`config.mk`:
```
export PLATFORM = ihp-sg13g2
export DESIGN_NAME = assertion_result_collector
export DESIGN_NICKNAME = d
export VERILOG_FILES = /design/src/rtl/assertion_result_collector.sv
export SDC_FILE = /design/constraint.sdc
export NUM_CORES = 1
export LEC_CHECK = 0
export ABC_AREA = 0
export BUFFER_PORTS_ARGS = -buffer_cell sg13g2_buf_2
export CAP_MARGIN = 0
export CORE_UTILIZATION = 47
export DETAILED_ROUTE_END_ITERATION = 8
export GPL_TIMING_DRIVEN = 1
export HOLD_SLACK_MARGIN = 0.12
export PLACE_DENSITY = 0.78
export SLEW_MARGIN = 20
export SYNTH_ARGS = -nofsm -noshare
export SYNTH_HDL_FRONTEND = slang
export SYNTH_SLANG_ARGS = --single-unit
```
`constraint.sdc`:
```
create_clock -name clk -period 1.9 [get_ports clk]
set_input_delay 0 -clock clk [delete_from_list [all_inputs] [get_ports clk]]
set_output_delay 0 -clock clk [all_outputs]
set_load 0.005 [all_outputs]
```
`src/rtl/assertion_result_collector.sv`:
```
// Collects one assertion checker's pass/fail/active strobes into saturating counters,
// a first-failure timestamp, a failure-timestamp FIFO with a valid/ready drain, and a status FSM.
module assertion_result_collector #(
    parameter int unsigned CNT_W     = 16,
    parameter int unsigned TS_W      = 32,
    parameter int unsigned LOG_DEPTH = 4
) (
    input  logic             clk,
    input  logic             rst_n,
    input  logic             enable,
    input  logic             clear,
    input  logic             assertion_pass,
    input  logic             assertion_fail,
    input  logic             assertion_active,
    output logic [CNT_W-1:0] pass_count,
    output logic [CNT_W-1:0] fail_count,
    output logic [CNT_W-1:0] active_cycles,
    output logic             first_fail_valid,
    output logic [TS_W-1:0]  first_fail_ts,
    output logic             log_valid,
    output logic [TS_W-1:0]  log_ts,
    input  logic             log_ready,
    output logic             log_overflow,
    output logic             conflict,
    output logic [1:0]       status
);
    localparam int unsigned AW = (LOG_DEPTH > 1) ? $clog2(LOG_DEPTH) : 1;
    localparam int unsigned OW = AW + 1;

    typedef enum logic [1:0] {
        ST_IDLE = 2'b00,
        ST_RUN  = 2'b01,
        ST_FAIL = 2'b10,
        ST_OVFL = 2'b11
    } state_e;

    state_e            state_q, state_d;
    logic [TS_W-1:0]   ts_q, ts_d;
    logic [CNT_W-1:0]  pass_q, pass_d, fail_q, fail_d, act_q, act_d;
    logic              ffv_q, ffv_d;
    logic [TS_W-1:0]   ffts_q, ffts_d;
    logic [TS_W-1:0]   mem_q [LOG_DEPTH];
    logic [TS_W-1:0]   mem_d [LOG_DEPTH];
    logic [AW-1:0]     rd_q, rd_d, wr_q, wr_d;
    logic [OW-1:0]     occ_q, occ_d;
    logic              log_valid_q, log_valid_d;
    logic [TS_W-1:0]   log_ts_q, log_ts_d;
    logic              ovf_q, ovf_d, conflict_q, conflict_d;

    logic              smp_pass, smp_fail, smp_act;
    logic              pop, full, push, ovf_evt;

    // Saturating increment: holds at all-ones.
    function automatic logic [CNT_W-1:0] sat_inc(input logic [CNT_W-1:0] v);
        return (v == '1) ? v : v + CNT_W'(1);
    endfunction

    always_comb begin
        state_d    = state_q;
        ts_d       = ts_q;
        pass_d     = pass_q;
        fail_d     = fail_q;
        act_d      = act_q;
        ffv_d      = ffv_q;
        ffts_d     = ffts_q;
        mem_d      = mem_q;
        rd_d       = rd_q;
        wr_d       = wr_q;
        occ_d      = occ_q;
        ovf_d      = ovf_q;
        conflict_d = conflict_q;

        smp_pass = enable & assertion_pass;
        smp_fail = enable & assertion_fail;
        smp_act  = enable & assertion_active;
        pop      = (occ_q != '0) & log_ready;
        full     = (occ_q == OW'(LOG_DEPTH));
        push     = smp_fail & (~full | pop);
        ovf_evt  = smp_fail & full & ~pop;

        if (enable) ts_d = ts_q + TS_W'(1);

        if (clear) begin
            // Clear discards this cycle's strobes and pops; only ts keeps running.
            pass_d     = '0;
            fail_d     = '0;
            act_d      = '0;
            ffv_d      = 1'b0;
            ffts_d     = '0;
            rd_d       = '0;
            wr_d       = '0;
            occ_d      = '0;
            ovf_d      = 1'b0;
            conflict_d = 1'b0;
            state_d    = enable ? ST_RUN : ST_IDLE;
        end else begin
            if (smp_pass) pass_d = sat_inc(pass_q);
            if (smp_fail) fail_d = sat_inc(fail_q);
            if (smp_act)  act_d  = sat_inc(act_q);
            if (smp_pass & smp_fail) conflict_d = 1'b1;
            if (smp_fail & ~ffv_q) begin
                ffv_d  = 1'b1;
                ffts_d = ts_q;
            end
            if (push) begin
                mem_d[wr_q] = ts_q;
                wr_d        = wr_q + AW'(1);
            end
            if (pop) rd_d = rd_q + AW'(1);
            occ_d = occ_q + OW'(push) - OW'(pop);

            if (ovf_evt) begin
                ovf_d   = 1'b1;
                state_d = ST_OVFL;
            end else begin
                case (state_q)
                    ST_IDLE: if (enable) state_d = ST_RUN;
                    ST_RUN: begin
                        if (smp_fail)     state_d = ST_FAIL;
                        else if (!enable) state_d = ST_IDLE;
                    end
                    default: state_d = state_q;
                endcase
            end
        end

        // Head is registered from next-state storage so log_ts lines up with log_valid.
        log_valid_d = (occ_d != '0);
        log_ts_d    = log_valid_d ? mem_d[rd_d] : '0;
    end

    always_ff @(posedge clk or negedge rst_n) begin
        if (!rst_n) begin
            state_q     <= ST_IDLE;
            ts_q        <= '0;
            pass_q      <= '0;
            fail_q      <= '0;
            act_q       <= '0;
            ffv_q       <= 1'b0;
            ffts_q      <= '0;
            for (int i = 0; i < int'(LOG_DEPTH); i++) mem_q[i] <= '0;
            rd_q        <= '0;
            wr_q        <= '0;
            occ_q       <= '0;
            log_valid_q <= 1'b0;
            log_ts_q    <= '0;
            ovf_q       <= 1'b0;
            conflict_q  <= 1'b0;
        end else begin
            state_q     <= state_d;
            ts_q        <= ts_d;
            pass_q      <= pass_d;
            fail_q      <= fail_d;
            act_q       <= act_d;
            ffv_q       <= ffv_d;
            ffts_q      <= ffts_d;
            mem_q       <= mem_d;
            rd_q        <= rd_d;
            wr_q        <= wr_d;
            occ_q       <= occ_d;
            log_valid_q <= log_valid_d;
            log_ts_q    <= log_ts_d;
            ovf_q       <= ovf_d;
            conflict_q  <= conflict_d;
        end
    end

    assign pass_count       = pass_q;
    assign fail_count       = fail_q;
    assign active_cycles    = act_q;
    assign first_fail_valid = ffv_q;
    assign first_fail_ts    = ffts_q;
    assign log_valid        = log_valid_q;
    assign log_ts           = log_ts_q;
    assign log_overflow     = ovf_q;
    assign conflict         = conflict_q;
    assign status           = state_q;

endmodule

```
Word level (Yosys, flattened, before mapping). Index checks and enable logic that the tools add are counted.

Output and inout bits: 118. Register bits after elaboration: 285.

Reductions and logical operators: 16. Bitwise gates (word level): 15. $add $sub $neg: 8. Order comparisons: 3. Multiplexer cells: 38. Equality and inequality tests: 10.

Operator list (count): $mux W128 (2); $mux W32 (6); $mux W16 (9); $bwmux W128 (1); $bmux W32 S2 (1); $demux W32 S2 (1); $add A16 B1 Y16 const B (3); $eq A16 B16 Y1 const B (3); $add A32 B1 Y32 const B (1); $mux W2 (9); $reduce_bool A2 Y1 (7); $and A1 B1 Y1 (9); $mux W1 (7); $ge A3 B3 Y1 const B (2); $ne A2 B2 Y1 const B (3); $not A2 Y3 (2); $reduce_and A2 Y1 (3); $reduce_bool A3 Y1 (2); $ne A5 B5 Y1 const B (1); $add A2 B1 Y2 const B (2); $ne A4 B4 Y1 const B (1); $pmux W2 S2 (1); $reduce_bool A4 Y1 (1); $add A3 B1 Y3 (1); 10 further kinds (12).

Longest topological paths before layout.
Depth after elaboration: 12. Depth in mapped cells: 10.

Least setup slack after synthesis. No wires, ideal clock.

Kind: register -> register. Start: register ts_q[2]. End: register ts_q[31]. Data arrival time: 1.295 ns. Required time: 1.778 ns. Setup time: 0.122 ns. Path buffers: 3. Period minus slack after synthesis: 1.417 ns. Cell stages (with the launch flop): 10. Setup slack: 0.483 ns. Path through: dfrbpq_1 -> buf_8 -> and4_1 -> buf_2 -> nand4_1 -> or4_1 -> buf_4 -> nor4_2 -> nand4_1 -> xnor2_1.

Word-level cells in the longest chain between the ends: 1.

Ends and longest elaborated chain: from (decl) (line 38) `logic [TS_W-1:0] ts_q, ts_d;`; from (signal assigned) (line 151) `ts_q <= ts_d;`; $add A32 B1 Y32 (line 81) `if (enable) ts_d = ts_q + TS_W'(1);`.

No other way between the ends. A chain may end at the register's enable or synchronous reset.

Worst setup path in the final report.
Start: register ts_q[1]. End: register ts_q[31].

Same word-level chain as after synthesis.

==> results.sh <==
export IMPL_status="finished, final reports clean"
export IMPL_post_dp_cell_area_sq_um=24600
export IMPL_start_kind="register"
export IMPL_syn_nets=1182
export IMPL_rrSetupSlack_ps=150
export IMPL_fin_crit_ps=1750
export IMPL_clock_latency_ps=300
export IMPL_cts_setup_buffers=0
export IMPL_first_pass_iters=4
export IMPL_critPathCaptureType="register"
export IMPL_most_common_layout_cells="dfrbpq_1, inv_1, buf_2"
export IMPL_hold_viol=0
export IMPL_fanout_violations=0
export IMPL_drc_errors=0
export IMPL_nets=1412
export IMPL_clock_skew_ps=9.39
export IMPL_rsz0062_at_grt="no"
export IMPL_synth_cell_types=34
export IMPL_final_area_sq_um=26800
export IMPL_max_vdd_ir_drop_v=0.0109
export IMPL_grt_pass1_vias=9311
export IMPL_worstPathArrival_ps=1930
export IMPL_final_common_cell="dfrbpq_1"
export IMPL_max_freq_ghz=0.571
export IMPL_crit_end="ts_q[31]$_DFFE_PN0P_"
export IMPL_grt_pass1_wl_um=65400
export IMPL_tightest_slew_ps=408
export IMPL_reg2reg_from="ts_q[1]$_DFFE_PN0P_"
export IMPL_portBuffers=125
export IMPL_synth_top_area_frac=0.597
export IMPL_viasPerCell=6.30
export IMPL_synthTopCellsByArea="dfrbpq_1, mux2_1, inv_1"
export IMPL_ys_warnings_count=1
export IMPL_rr_endpoint="ts_q[31]$_DFFE_PN0P_"
export IMPL_drv_slew=0
export IMPL_crit_start="ts_q[1]$_DFFE_PN0P_"
export IMPL_worst_setup_path_type="reg -> reg"
export IMPL_start_util=0.479
export IMPL_path_max_fanout=7
export IMPL_setup_violations_final=0
export IMPL_antenna_cells=0
export IMPL_hold_buffers=8
export IMPL_postSynthAreaPerCell_sq_um=19.9
export IMPL_path_clk_slew_ps=30
export IMPL_cts_sinks=285
export IMPL_yosysSeqAreaShare=0.597
export IMPL_r2r_cells=6
export IMPL_drt_total_wl_um=42300
export IMPL_cts_tree="built"
export IMPL_drive_gt1_frac=0.144
export IMPL_fin_tns_setup_ps=0
export IMPL_vias=8871
export IMPL_taps=0
export IMPL_finalCritPeriodShare=0.922
export IMPL_clock_path_buffers=3
export IMPL_slew_headroom=0.837
export IMPL_dp_hpwl_um=31400
export IMPL_io_pins=126
export IMPL_drtIter0Drc=476
export IMPL_wl_per_cell_um=30.1
export IMPL_die_h_um=258
export IMPL_grt_usage=0.0830
export IMPL_synthCells=1174
export IMPL_h_tree_depth=3
export IMPL_antenna_found_initial=0
export IMPL_routabilityCongestion=0.547
export IMPL_whs_path_depth=2
export IMPL_synth_area_sq_um=23400
export IMPL_cts_buffers=45
export IMPL_antenna_left=0
export IMPL_cp_required_ps=2080
export IMPL_clockRootBuffer="buf_8"
export IMPL_cts_resized=0
export IMPL_area_delta_synth_final_pct=14.7
export IMPL_power_density_nw_per_um2=558
export IMPL_die_area_sq_um=66600
export IMPL_ys_ff_latch=285
export IMPL_synth_largest_area_cell="dfrbpq_1"
export IMPL_core_area_sq_um=48800
export IMPL_hp_class="reg -> reg"
export IMPL_fp_dieW_um=258
export IMPL_grt_max_degree=9
export IMPL_grt_remaining_overflow=0
export IMPL_rows=58
export IMPL_drv_cap=0
export IMPL_leakage_nw=1570
## state kept, by name, indices dropped and copies added, names as in the netlist, 2 cells and up
name and flops:
active_cycles 16, wr_q 2, rd_q 2, ts_q 32
pass_count 16, occ_q 3, log_ts 32, first_fail_ts 32
mem_q 128, fail_count 16, status 2
## final cells by class
class	instances	area, sq um
fill	2500	22000
timing repair buffer	268	2330
clock buffer	50	2050
multi-input combinational	603	7370
inverter	201	1090
sequential	285	14000
## logic make-up (layout without fill, tap and decap cells)
family                 count (synthesis)  count (layout)  synth area share
AND/OR/NAND/NOR                      308             308             0.127
multiplexers                         131             131             0.102
buffers and inverters                286             519            0.0873
AO/OA/AOI/OAI                         93              93            0.0418
flip-flops                           285             285             0.597
XOR/XNOR                              71              71            0.0441
## worst max-delay path, cell delays in order (launching register included)
cell and delay (ps):
dfrbpq_1 260, and4_1 240, nand4_1 220, or4_1 340
nor4_2 250, nand4_1 190, xnor2_1 120
## cells in the mapped netlist (all sizes together)
library cell / n
nor4: 10
o21ai: 6
nand3: 25
and4: 37
xor2: 20
inv: 201
mux2: 131
nor2b: 10
nand2b: 67
nand2: 33
or2: 3
nand3b: 6
a22oi: 64
a221oi: 3
and2: 13
or4: 2
a21o: 1
or3: 1
and3: 7
xnor2: 51
dfrbpq: 285
nor3: 17
nor2: 62
a21oi: 19
buf: 85
nand4: 15
## through the flow
step | hold slack (ps) | worst slack, ps | power (W) | utilization | cells
6_report | 284 | 147 | 0.0150 | 0.549 | 1407
5_1_grt | 269 | 57.9 | 0.0153 | 0.549 | 1407
4_1_cts | 256 | 174 | 0.0150 | 0.549 | 1407
3_5_place_dp | 200 | 185 | 0.00982 | 0.504 | 1349
3_3_place_gp | 201 | 255 | 0.00978 | 0.504 | 1349
2_1_floorplan | 97.0 | 483 | 0.00953 | - | 1174
## worst min-delay path by stage
| stage | startpoint | slack, ps | to |
|---|---|---|---|
| final | log_overflow$_DFFE_PN0P_ | 280 | log_overflow$_DFFE_PN0P_ |
| after global routing | assertion_pass | 270 | conflict$_DFFE_PN0P_ |
| after CTS | assertion_pass | 260 | conflict$_DFFE_PN0P_ |
| after detailed placement | enable | 200 | ts_q[0]$_DFFE_PN0P_ |
| after global placement | enable | 200 | ts_q[0]$_DFFE_PN0P_ |
| after floorplan | rst_n | 100 | active_cycles[0]$_DFFE_PN0P_ |
## metal layers
layer | global-route usage | part of all wire | up-vias | wire length, um
Metal1 | - | - | 4526 | -
Metal3 | 0.133 | 0.45 | 171 | 19100
Metal5 | 0 | 0 | - | 0
Metal4 | 0.000130 | 0.023 | 0 | 992
Metal2 | 0.205 | 0.52 | 4174 | 22200
## power by group
group / switching (W) / internal, W
Clock: 0.00174 / 0.00343
Combinational: 0.000517 / 0.000477
Sequential: 0.000180 / 0.00861
(Power assumes the default switching activity.)
